### src/rtl/fft_seq.sv
// Frame sequencer for a streaming FFT datapath: paces N-sample frames, drives the
// shared slot counter, and delays slot markers by the datapath latency.
module fft_seq #(
    parameter int CBW = 3,
    parameter int LAT = 5
) (
    input  logic           clk,
    input  logic           rst,
    input  logic           en,
    input  logic           in_valid,
    output logic           in_ready,
    output logic [CBW-1:0] cnt,
    output logic           out_valid,
    output logic           out_first,
    output logic           out_last,
    output logic           busy,
    output logic           done,
    output logic           err
);

    typedef enum logic [1:0] {
        IDLE  = 2'd0,
        RUN   = 2'd1,
        DRAIN = 2'd2
    } state_t;

    localparam logic [CBW-1:0] CNT_ZERO = {CBW{1'b0}};
    localparam logic [CBW-1:0] CNT_ONE  = {{(CBW-1){1'b0}}, 1'b1};
    localparam logic [CBW-1:0] CNT_LAST = {CBW{1'b1}};

    state_t         state_r;
    state_t         state_nxt_s;
    logic [CBW-1:0] cnt_r;
    logic [CBW-1:0] cnt_nxt_s;
    logic           err_r;
    logic           err_nxt_s;
    logic           active_s;
    logic           ready_s;
    logic           done_s;
    logic [LAT-1:0] dv_r;
    logic [LAT-1:0] df_r;
    logic [LAT-1:0] dl_r;

    // Control state, slot counter and sticky gap flag.
    always_ff @(posedge clk or posedge rst) begin
        if (rst) begin
            state_r <= IDLE;
            cnt_r   <= CNT_ZERO;
            err_r   <= 1'b0;
        end else begin
            state_r <= state_nxt_s;
            cnt_r   <= cnt_nxt_s;
            err_r   <= err_nxt_s;
        end
    end

    // Next-state logic; the counter free-runs outside IDLE so the stream never stalls.
    always_comb begin
        state_nxt_s = state_r;
        cnt_nxt_s   = cnt_r + CNT_ONE;
        err_nxt_s   = err_r;
        active_s    = 1'b0;
        ready_s     = 1'b0;
        done_s      = 1'b0;
        case (state_r)
            IDLE: begin
                ready_s = en;
                if (en && in_valid) begin
                    active_s    = 1'b1;
                    state_nxt_s = RUN;
                    cnt_nxt_s   = CNT_ONE;
                end else begin
                    state_nxt_s = IDLE;
                    cnt_nxt_s   = CNT_ZERO;
                end
            end
            RUN: begin
                if (cnt_r == CNT_ZERO) begin
                    // Frame boundary: only here can en stop the stream.
                    ready_s = en;
                    if (en && in_valid) begin
                        active_s    = 1'b1;
                        state_nxt_s = RUN;
                    end else begin
                        state_nxt_s = DRAIN;
                    end
                end else begin
                    ready_s  = 1'b1;
                    active_s = 1'b1;
                    if (!in_valid) begin
                        err_nxt_s = 1'b1;
                    end else begin
                        err_nxt_s = err_r;
                    end
                end
            end
            DRAIN: begin
                if (cnt_r == CNT_LAST) begin
                    done_s      = 1'b1;
                    state_nxt_s = IDLE;
                    cnt_nxt_s   = CNT_ZERO;
                end else begin
                    state_nxt_s = DRAIN;
                end
            end
            default: begin
                state_nxt_s = IDLE;
                cnt_nxt_s   = CNT_ZERO;
            end
        endcase
    end

    // Slot markers travel alongside the datapath; stage LAT-1 lines up with its result.
    always_ff @(posedge clk or posedge rst) begin
        if (rst) begin
            dv_r <= {LAT{1'b0}};
            df_r <= {LAT{1'b0}};
            dl_r <= {LAT{1'b0}};
        end else begin
            dv_r[0] <= active_s;
            df_r[0] <= (cnt_r == CNT_ZERO);
            dl_r[0] <= (cnt_r == CNT_LAST);
            for (int i = 1; i < LAT; i++) begin
                dv_r[i] <= dv_r[i-1];
                df_r[i] <= df_r[i-1];
                dl_r[i] <= dl_r[i-1];
            end
        end
    end

    assign in_ready  = ready_s;
    assign cnt       = cnt_r;
    assign out_valid = dv_r[LAT-1];
    assign out_first = dv_r[LAT-1] & df_r[LAT-1];
    assign out_last  = dv_r[LAT-1] & dl_r[LAT-1];
    assign busy      = (state_r != IDLE);
    assign done      = done_s;
    assign err       = err_r;

endmodule

### config.mk
export PLATFORM = asap7
export DESIGN_NAME = fft_seq
export DESIGN_NICKNAME = d
export VERILOG_FILES = /design/src/rtl/fft_seq.sv
export SDC_FILE = /design/constraint.sdc
export NUM_CORES = 1
export LEC_CHECK = 0
export ABC_CLOCK_PERIOD_IN_PS = 680
export BUFFER_PORTS_ARGS = -buffer_cell BUFx3_ASAP7_75t_R
export CAP_MARGIN = 10
export CORE_AREA = 1 1 7.8 6.3
export CORNER = WC
export DETAILED_ROUTE_END_ITERATION = 16
export DIE_AREA = 0 0 8.8 7.3
export SLEW_MARGIN = 20
export SYNTH_ARGS = -nofsm -noshare
export SYNTH_HDL_FRONTEND = slang
export SYNTH_SLANG_ARGS = --single-unit
export TNS_END_PERCENT = 1
### constraint.sdc
# times in ps, capacitances in fF
create_clock -name clk -period 680 [get_ports clk]
set_input_delay 170 -clock clk [delete_from_list [all_inputs] [get_ports clk]]
set_output_delay 170 -clock clk [all_outputs]
set_load 2 [all_outputs]
After elaboration in Yosys (flattened, before gate mapping). Cells that the tools add are included.

Register bits: 21. Input port bits: 4. Output and inout port bits: 10. Logic and storage cells: 35.

Add/sub/neg operators: 1. Eq/ne operators: 4. Multiplexer cells: 15. Bitwise gates (word level): 4. Reduce and logical (&&, ||, !) cells: 5.

Operator list (number): 3-bit one-hot mux with 3 select lines (1); 1-bit two-way mux (7); 2-bit two-way mux (3); 2-bit one-hot mux with 3 select lines (1); 1-bit one-hot mux with 2 select lines (2); 3-bit by 1-bit adder with 3-bit output, second input constant (1); 3-bit == test, second input constant (1); 3-bit logical NOT (1); 3-bit two-way mux (1); 3-bit AND reduction (1); 1-bit bitwise AND (2); 2-bit by 1-bit == test with 1-bit output, second input constant (1); 2-bit == test, second input constant (1); 2-bit logical NOT (1); 2-bit inequality test, second input constant (1); 1-bit inverter (2); 2-bit nonzero test (1); 1-bit logical AND (1).

Longest topological paths before layout. Gate-level depths: netlist of run 1.

Depth in word-level cells: 4. Gate-level depth with buffers: 5. Mapped depth without buffers: 3.

Worst setup path after synthesis of run 1. Ideal clock, no wire load.

Path kind: flip-flop to output port. Start point: reg cnt_r[0] (netlist: cnt[0]). End point: out in_ready. Arrival time: 253.1 ps. Required time: 510.0 ps. Path slack: 256.9 ps. Stages on the path, launching flop included: 5. Path buffers: 1. Cell sequence: DFFASRHQNx1 -> AND3x1 -> BUFx6f -> NOR3x1 -> AO21x2.

Word-level cells in the longest chain between the ends: 3.

Ends and longest elaborated chain: start, declared (line 33) `logic [CBW-1:0] cnt_r;`; start signal, assigned (line 52) `cnt_r <= cnt_nxt_s;`; 3-bit logical NOT (line 78) `if (cnt_r == CNT_ZERO) begin`; 1-bit two-way mux (line 78); 1-bit one-hot mux with 2 select lines (line 65) `case (state_r)`; end, declared (line 11) `output logic in_ready,`.

No other way between the ends.

Worst setup path after layout of run 1.
Start point: reg state_r[1]. End point: out in_ready.

Word-level cells in the longest chain between the ends: 2. Elaborated cells between the ends (all ways): 3. Those cells by class: eq/ne: 1; mux: 1; reduce/logical: 1.

Ends and longest elaborated chain: start, declared (line 31) `state_t state_r;`; start signal, assigned (line 51) `state_r <= state_nxt_s;`; 2-bit by 1-bit == test with 1-bit output or 2-bit logical NOT (tied branches) (line 65); 1-bit one-hot mux with 2 select lines (*) (line 65).

Every way passes the cells marked *; elsewhere a longest branch is shown, timed or not.

==> results of run 1 <==
==> registers in the layout, indices dropped and copies added, names as in the netlist <==
register / cells
cnt: 3
df_r: 5
dl_r: 5
state_r: 2
dv_r: 5
err: 1
==> layout make-up <==
cell class / count / area, µm² / area share (%)
Tap cell: 38 / 1.11 / 7.47
Sequential cell: 21 / 7.96 / 53.7
Tie cell: 21 / 0.919 / 6.19
Multi-Input combinational cell: 22 / 2.22 / 14.9
Clock buffer: 4 / 0.423 / 2.85
Timing Repair Buffer: 13 / 1.14 / 7.67
Inverter: 23 / 1.06 / 7.18
==> Yosys cell counts (all sizes together) <==
| master | count |
|---|---|
| TIEHI | 1 |
| DFFASRHQN | 21 |
| INV | 23 |
| OR2 | 2 |
| OA211 | 1 |
| AND3 | 5 |
| AO21 | 5 |
| BUF | 3 |
| NOR3 | 1 |
| AND2 | 1 |
| NOR2 | 2 |
| XOR2 | 2 |
| NAND2 | 1 |
| OR3 | 1 |
| AO32 | 1 |
==> worst max-delay path, stage by stage (launching register included) <==
cell	delay, ps
DFFASRHQNx1	134
INVx1	50
NOR3x1	43
AO21x2	47
BUFx3	30
==> cell families (layout without fill, tap and decap cells) <==
family	Yosys count	after routing
AOI/OAI and AO/OA	7	7
xor gates and xnor gates	2	2
buffers and inverters	26	40
DFF	21	21
other	1	21
and+or+nand+nor	13	13
==> through the flow <==
stage                     worst slack, ps  cell area, µm²
final                                 134            14.8
after global routing                  118            14.8
after CTS                             134            14.8
after detailed placement              225            14.4
after global placement                228            14.4
after floorplan                       257            12.5
==> routing by layer <==
| layer | vias up | wire [µm] | GRT usage (%) |
|---|---|---|---|
| M1 | 246 | - | - |
| M2 | 357 | 66 | 7.37 |
| M3 | 37 | 72 | 6.82 |
| M4 | 2 | 21 | 3.03 |
| M5 | 0 | 0 | 0.429 |
| M6 | 0 | 0 | 0 |
| M7 | - | 0 | 0 |
==> power breakdown <==
group          internal, mW  switching (mW)
Combinational        0.0152          0.0130
Clock               0.00839         0.00873
Sequential           0.0371         0.00649
==> final timing paths <==
kind                                  from  slack (ps)  cells past startpoint          to
worst max-delay path            state_r[1]         134                      4    in_ready
worst min-delay path               df_r[2]          62                      1     df_r[3]
worst max register to register  state_r[1]         397                      3  state_r[0]
worst min register to register     df_r[2]          62                      1     df_r[3]
max in group asynchronous              rst         523                      2      cnt[2]
min in group asynchronous              rst         119                      2     dl_r[3]
==> results.sh, run 1 <==
export IMPL_outcome="finished clean"
export IMPL_synth_seq_area_share_pct=68.3
export IMPL_antenna_cells=0
export IMPL_slew_headroom_pct=57.9
export IMPL_finalSetupViolCount=0
export IMPL_start_util_pct=33.6
export IMPL_synth_fa_ha_area_share_pct=0
export IMPL_synth_xor_area_share_pct=2.75
export IMPL_syn2layout_area_growth_pct=27.3
export IMPL_timing_setup_tns_ps=0
export IMPL_cts_tree="done"
export IMPL_worst_pin_slew_ps=135
export IMPL_clk_path_buf_depth=2
export IMPL_critical_path_class="flop to primary output"
export IMPL_core_area_um2=34.6
export IMPL_synth_distinct_cells=19
export IMPL_crit_fanout=7
export IMPL_yosys_warnings=1
export IMPL_min_period_ps=546
export IMPL_fin_skew_ps=6.42
export IMPL_hold_path_class="flop to flop"
export IMPL_yosys_top_cells_area="DFFASRHQNx1 (68%), INVx1 (7.9%), AND3x1 (3.8%)"
export IMPL_fillers=171
export IMPL_finish_utilization_pct=42.8
export IMPL_cts_sinks=21
export IMPL_dp_hpwl_um=118
export IMPL_ir_drop_v=0.00147
export IMPL_dieHeight_um=7.30
export IMPL_crit_path_start_kind="flop"
export IMPL_synth_simple_area_share_pct=10.4
export IMPL_port_buffers=13
export IMPL_synth_seq_cells=21
export IMPL_syn_area_um2=11.6
export IMPL_cp_required_ps=510
export IMPL_cts_root_buf="BUFx2"
export IMPL_ant_nets=0
export IMPL_p_leak_nw=124
export IMPL_die_area_um2=64.2
export IMPL_dp_cells=138
export IMPL_clock_latency_ps=70
export IMPL_powerDensity_nw_per_um2=6000
export IMPL_synth_comb_area_leader="buffers and inverters"
export IMPL_worstPathArrival_ps=376
export IMPL_via_per_inst=4.52
export IMPL_die_w_um=8.80
export IMPL_ioPinCount=14
export IMPL_postCtsSetupRepairBufs=0
export IMPL_cts_hold_buf=0
export IMPL_htreeDepth=1
export IMPL_cts_resized_gates=0
export IMPL_clk_pin_slew_ps=56
export IMPL_dr_total_vias=642
export IMPL_worst_hold_slack_ps=61.7
export IMPL_synthDominantCellAreaShare_pct=68.3
export IMPL_power_total_mw=0.0890
export IMPL_finalNetCount=109
export IMPL_drc=0
export IMPL_gp_congestion=0.508
export IMPL_drv_slew=0
export IMPL_hold_violations=0
export IMPL_rsz0062_at_grt="no"
export IMPL_routed_wl_um=160
export IMPL_wl_per_cell_um=1.13
export IMPL_yosys_area_top_type="DFFASRHQNx1"
export IMPL_grt_usage_pct=3.59
export IMPL_cts_made_buffers=3
export IMPL_period_share_pct=80.3
export IMPL_overflow=0
export IMPL_first_pass_iters=2
export IMPL_drtIter0Drc=6
export IMPL_fmax_mhz=1830
export IMPL_rows=19
export IMPL_worst_setup_path_end_kind="primary output"
export IMPL_syn_inst=70
export IMPL_drive_above_1_share_pct=26.0
export IMPL_grt_pass1_wl_um=280
export IMPL_grt_max_degree=22
export IMPL_fin_cells=142
export IMPL_max_cap_viol_count=0
export IMPL_most_common_layout_cells="DFFASRHQNx1 (21), TIEHIx1 (21), INVx1 (20)"
export IMPL_synth_compound_area_share_pct=5.88
export IMPL_syn_area_per_cell_um2=0.166
export IMPL_first_global_vias=636
No activity file was read; power rests on OpenSTA's default activity.
==> run 2: changes to the inputs <==
--- a/config.mk
+++ b/config.mk
@@ -5,13 +5,14 @@
 export SDC_FILE = /design/constraint.sdc
 export NUM_CORES = 1
 export LEC_CHECK = 0
-export ABC_CLOCK_PERIOD_IN_PS = 680
+export ABC_AREA = 1
+export ABC_CLOCK_PERIOD_IN_PS = 455
 export BUFFER_PORTS_ARGS = -buffer_cell BUFx3_ASAP7_75t_R
 export CAP_MARGIN = 10
-export CORE_AREA = 1 1 7.8 6.3
+export CORE_AREA = 1 1 7.9 6.4
 export CORNER = WC
 export DETAILED_ROUTE_END_ITERATION = 16
-export DIE_AREA = 0 0 8.8 7.3
+export DIE_AREA = 0 0 8.9 7.4
 export SLEW_MARGIN = 20
 export SYNTH_ARGS = -nofsm -noshare
 export SYNTH_HDL_FRONTEND = slang
==> constraint.sdc (replaced) <==
# times in ps, capacitances in fF
create_clock -name clk -period 455 [get_ports clk]
set_input_delay 113.75 -clock clk [delete_from_list [all_inputs] [get_ports clk]]
set_output_delay 113.75 -clock clk [all_outputs]
set_load 2 [all_outputs]
==> run 2 against run 1 <==
Clock skew up 0.19 ps. Register-to-register slack worse by 240 ps. Largest power group unchanged. Largest cell class unchanged. Power up 60%. Sequential cell count unchanged.
==> results.sh, run 2 <==
export IMPL_outcome="finished clean"
export IMPL_crit_path_start="state_r[1]"
export IMPL_grt_max_degree=22
export IMPL_period_share_pct=97.0
export IMPL_most_common_layout_cells="DFFASRHQNx1 (21), TIEHIx1 (21), INVx1 (17)"
export IMPL_antenna_cells=0
export IMPL_wl_per_cell_um=1.09
export IMPL_max_cap_viol_count=0
export IMPL_syn_inst=72
export IMPL_crit_path_frequent_cell="BUFx3"
export IMPL_ant_nets=0
export IMPL_hold_path_class="input pin to flop"
export IMPL_yosysMostFrequentCell="DFFASRHQNx1"
export IMPL_cts_hold_buf=0
export IMPL_grt_pass1_wl_um=300
export IMPL_crit_fanout=3
export IMPL_drive_above_1_share_pct=27.2
export IMPL_synthTopCellsByCount="DFFASRHQNx1 (21), INVx1 (18), NOR2x1 (7), OAI21x1 (7), NAND2x1 (6)"
export IMPL_regToRegStartpoint="state_r[1]"
export IMPL_gp_congestion=0.493
export IMPL_syn_area_per_cell_um2=0.166
export IMPL_clk_path_buf_depth=2
export IMPL_synth_seq_area_share_pct=66.4
export IMPL_yosys_top_cells_area="DFFASRHQNx1 (66%), OAI21x1 (6.8%), INVx1 (6.6%)"
export IMPL_start_util_pct=34.1
export IMPL_p_leak_nw=139
export IMPL_core_area_um2=35.2
export IMPL_cpPeakStageDelay_ps=122
export IMPL_worstHoldStart="in_valid"
export IMPL_via_per_inst=4.41
export IMPL_dp_cells=143
export IMPL_dieHeight_um=7.40
export IMPL_crit_family="flip-flops"
export IMPL_dr_total_vias=671
export IMPL_overflow=0
export IMPL_finalInstanceArea_um2=16.0
export IMPL_dp_hpwl_um=124
export IMPL_cts_tree="done"
export IMPL_min_period_ps=442
export IMPL_clock_latency_ps=70
export IMPL_timing_setup_tns_ps=0
export IMPL_ioPinCount=14
export IMPL_power_total_mw=0.143
export IMPL_grt_usage_pct=3.71
export IMPL_worst_pin_slew_ps=136
export IMPL_worstPathBufferInverterCount=2
export IMPL_place_area_um2=15.1
export IMPL_powerDensity_nw_per_um2=8920
export IMPL_async_flop_share_pct=100
export IMPL_drv_slew=0
export IMPL_critical_path_class="flop to primary output"
export IMPL_port_buffers=13
export IMPL_post_place_ws_ps=60.8
export IMPL_cts_sinks=21
export IMPL_routed_wl_um=165
export IMPL_hold_violations=0
export IMPL_first_pass_iters=2
export IMPL_rsz0062_at_grt="no"
export IMPL_worst_slack_ps=13.5
export IMPL_crit_path_start_kind="flop"
export IMPL_top_regs="df_r: 5 flops, dl_r: 5 flops, dv_r: 5 flops"
export IMPL_synth_distinct_cells=15
export IMPL_finalNetCount=119
export IMPL_finalSetupViolCount=0
export IMPL_critical_path_slowest_cell="DFFASRHQNx1"
export IMPL_die_w_um=8.90
export IMPL_fin_cells=152
export IMPL_drtIter0Drc=9
export IMPL_htreeDepth=1
export IMPL_fmax_mhz=2260
export IMPL_die_area_um2=65.9
export IMPL_synthDominantCellAreaShare_pct=66.4
export IMPL_clk_pin_slew_ps=57
export IMPL_fin_skew_ps=6.61
export IMPL_synth_seq_cells=21
export IMPL_crit_chain="BUFx3, NOR2x2, AND3x1, BUFx3"
export IMPL_syn_area_um2=12.0
export IMPL_ir_drop_v=0.00244
export IMPL_yosys_area_top_type="DFFASRHQNx1"
export IMPL_slew_headroom_pct=57.5
export IMPL_worstPathArrival_ps=328
export IMPL_syn2layout_area_growth_pct=33.3
export IMPL_cp_required_ps=341
export IMPL_drc=0
export IMPL_ys_flop_type="DFFASRHQNx1"
export IMPL_yosys_warnings=1
export IMPL_first_global_vias=667
export IMPL_rows=19
export IMPL_worst_setup_path_end_kind="primary output"
export IMPL_cts_made_buffers=3
export IMPL_cts_root_buf="BUFx2"
==> run 2: cells by family after synthesis <==
family          share of synthesized area, %
compound gates                          8.76
buf+inv                                 8.88
flops                                   66.4
other cells                            0.365
simple gates                            15.6
==> run 2: routing by layer <==
metal | vias to the layer above | part of all wire [%] | GRT usage [%] | wire length [µm]
M1 | 267 | - | - | -
M2 | 376 | 38 | 6.94 | 63
M3 | 22 | 50 | 7.73 | 82
M4 | 6 | 9.1 | 2.85 | 15
M5 | 0 | 1.8 | 0.703 | 3
M6 | 0 | 0 | 0 | 0
M7 | - | 0 | 0 | 0
==> run 2: final timing paths <==
check,to,slack (ps),cells after the start
setup / recovery,done,13,4
hold / removal,err,43,2
setup reg to reg,cnt[2],155,5
hold reg to reg,df_r[2],61,1
max in group asynchronous,df_r[3],354,2
min in group asynchronous,dl_r[3],61,2
==> run 2: timing repair <==
item	CTS	global route
endpoints found under the setup margin	1	1
resized for setup	1	0
setup buffers	2	3
==> run 2: final cells by class <==
class / count / area [µm²]
timing repair buffer: 18 / 1.52
tie: 21 / 0.919
multi-input combinational: 28 / 2.97
clock buffer: 4 / 0.423
sequential: 21 / 7.96
tap: 38 / 1.11
fill: 185 / 19.2
inverter: 22 / 1.08
==> run 2: worst reg2reg max path: cells and delay by family (launching register included) <==
family,cells,stage delay (ps)
flops,1,122
buf+inv,2,78
simple gates,3,71
==> run 2: stage by stage <==
step | utilization (%) | hold slack (ps)
floorplan | - | 67.2
global placement | 42.9 | 67.4
detailed placement | 43.0 | 68.2
CTS | 44.8 | 42.0
global route | 45.4 | 38.9
finish | 45.4 | 42.9
==> run 2: where the power goes <==
group	leakage [nW]	switching (mW)	internal [mW]
registers	46.1	0.00856	0.0548
clock network	7.07	0.0131	0.0125
logic	86.2	0.0314	0.0220
==> run 3: changes to the inputs <==
--- a/config.mk
+++ b/config.mk
@@ -13,6 +13,7 @@
 export CORNER = WC
 export DETAILED_ROUTE_END_ITERATION = 16
 export DIE_AREA = 0 0 8.9 7.4
+export RECOVER_POWER = 50
 export SLEW_MARGIN = 20
 export SYNTH_ARGS = -nofsm -noshare
 export SYNTH_HDL_FRONTEND = slang
==> run 3 against run 2 <==
Die area unchanged. First-iteration DRC count unchanged. Combinational power barely moved. Sequential share of layout area is 0.091 points higher. Worst hold slack stayed put. Sequential power barely moved. Maximum frequency did not move. Critical path depth unchanged. Power barely moved. Utilization down 0.083 points. Via count did not move. Cell count unchanged.
==> results.sh, run 3 (synthesis gave the netlist of run 2 again) <==
export IMPL_overflow=0
export IMPL_most_common_layout_cells="DFFASRHQNx1 (21), TIEHIx1 (21), INVx1 (18)"
export IMPL_clk_pin_slew_ps=57
export IMPL_worst_pin_slew_ps=267
export IMPL_power_total_mw=0.143
export IMPL_wl_per_cell_um=1.09
export IMPL_hold_violations=0
export IMPL_start_util_pct=34.1
export IMPL_grt_pass1_wl_um=300
export IMPL_drv_slew=0
export IMPL_fillers=187
export IMPL_grt_usage_pct=3.71
export IMPL_finalNetCount=119
export IMPL_register_area_um2=7.96
export IMPL_whs_path_depth=2
export IMPL_fin_skew_ps=6.61
export IMPL_cts_root_buf="BUFx2"
export IMPL_gp_congestion=0.493
export IMPL_crit_fanout=3
export IMPL_via_per_inst=4.41
export IMPL_crit_path_start_kind="flop"
export IMPL_ioPinCount=14
export IMPL_clk_path_buf_depth=2
export IMPL_top_regs="df_r: 5 flops, dl_r: 5 flops, dv_r: 5 flops"
export IMPL_dieHeight_um=7.40
export IMPL_multiInputGateArea_um2=2.97
export IMPL_critical_path_class="flop to primary output"
export IMPL_cts_tree="done"
export IMPL_antenna_cells=0
export IMPL_finalSetupViolCount=0
export IMPL_rsz0062_at_grt="no"
export IMPL_die_w_um=8.90
export IMPL_powerDensity_nw_per_um2=8940
export IMPL_drc=0
export IMPL_routed_wl_um=165
export IMPL_min_period_ps=442
export IMPL_die_area_um2=65.9
export IMPL_ir_drop_v=0.00244
export IMPL_max_cap_viol_count=0
export IMPL_drtIter0Drc=9
export IMPL_slew_headroom_pct=16.5
export IMPL_dp_hpwl_um=124
export IMPL_timing_setup_tns_ps=0
export IMPL_grt_max_degree=22
export IMPL_outcome="finished clean"
export IMPL_ant_nets=0
export IMPL_hold_path_class="input pin to flop"
export IMPL_cts_hold_buf=0
export IMPL_clock_latency_ps=70
export IMPL_cts_made_buffers=3
export IMPL_first_pass_iters=2
export IMPL_syn2layout_area_growth_pct=33.1
export IMPL_first_global_vias=667
export IMPL_p_leak_nw=138
export IMPL_period_share_pct=97.0
export IMPL_dr_total_vias=671
export IMPL_worstPathArrival_ps=328
export IMPL_r2r_cells=5
export IMPL_cp_required_ps=341
export IMPL_core_area_um2=35.2
export IMPL_cts_sinks=21
export IMPL_drive_above_1_share_pct=26.3
export IMPL_rows=19
export IMPL_port_buffers=13
export IMPL_htreeDepth=1
export IMPL_fmax_mhz=2260
export IMPL_worst_setup_path_end_kind="primary output"
## run 3: changes by cell type in the layout (fill, tap and decap cells not counted)
cell   delta
BUFx2     +1
BUFx3     -1
INVx1     +1
INVx2     -1
## run 3: report_power, final
part / switching [mW] / internal (mW) / total, mW
Combinational: 0.0314 / 0.0219 / 0.0534
Sequential: 0.00856 / 0.0549 / 0.0635
Clock: 0.0131 / 0.0125 / 0.0257
## run 3: path summary, 6_finish.rpt
path	from	endpoint	slack, ps
setup / recovery	state_r[1]	done	13
hold / removal	in_valid	err	43
setup reg to reg	state_r[1]	cnt[2]	155
hold reg to reg	df_r[1]	df_r[2]	61
max in group asynchronous	rst	df_r[3]	296
min in group asynchronous	rst	dl_r[3]	103
## run 3: repair_timing
action                                  in CTS  in global routing
resized for setup                            1                  0
setup buffers                                2                  3
cloned                                       0                  0
endpoints found under the setup margin       1                  1
## run 3: worst max-delay path, cell delays in order, from the launching register on
cell,delay [ps]
DFFASRHQNx1,122
BUFx3,47
NOR2x2,20
AND3x1,39
BUFx3,29
## run 3: layout make-up
class / count / share of cell area, %
clock buffers: 4 / 2.65
well taps: 38 / 6.95
tie cells: 21 / 5.76
multi-input cells: 28 / 18.6
repair buffers: 18 / 9.42
flip-flops and latches: 21 / 49.9
inverters: 22 / 6.67
## run 3: per-layer routing
metal	up-vias	routed length [µm]	global-route usage [%]	share of wire, %
M1	267	-	-	-
M5	0	3	0.703	1.8
M3	22	82	7.73	50
M7	-	0	0	0
M4	6	15	2.85	9.1
M2	376	63	6.94	38
M6	0	0	0	0
## run 3: stage by stage
step	instances	worst slack [ps]	instance area (µm²)	util, %	hold WS (ps)
finish	152	13.5	16.0	45.3	42.9
global route	152	0.480	16.0	45.3	38.9
CTS	149	4.87	15.8	44.8	42.0
detailed placement	143	60.8	15.1	43.0	68.2
global placement	143	66.8	15.1	42.9	67.4
floorplan	92	97.4	12.9	-	67.2
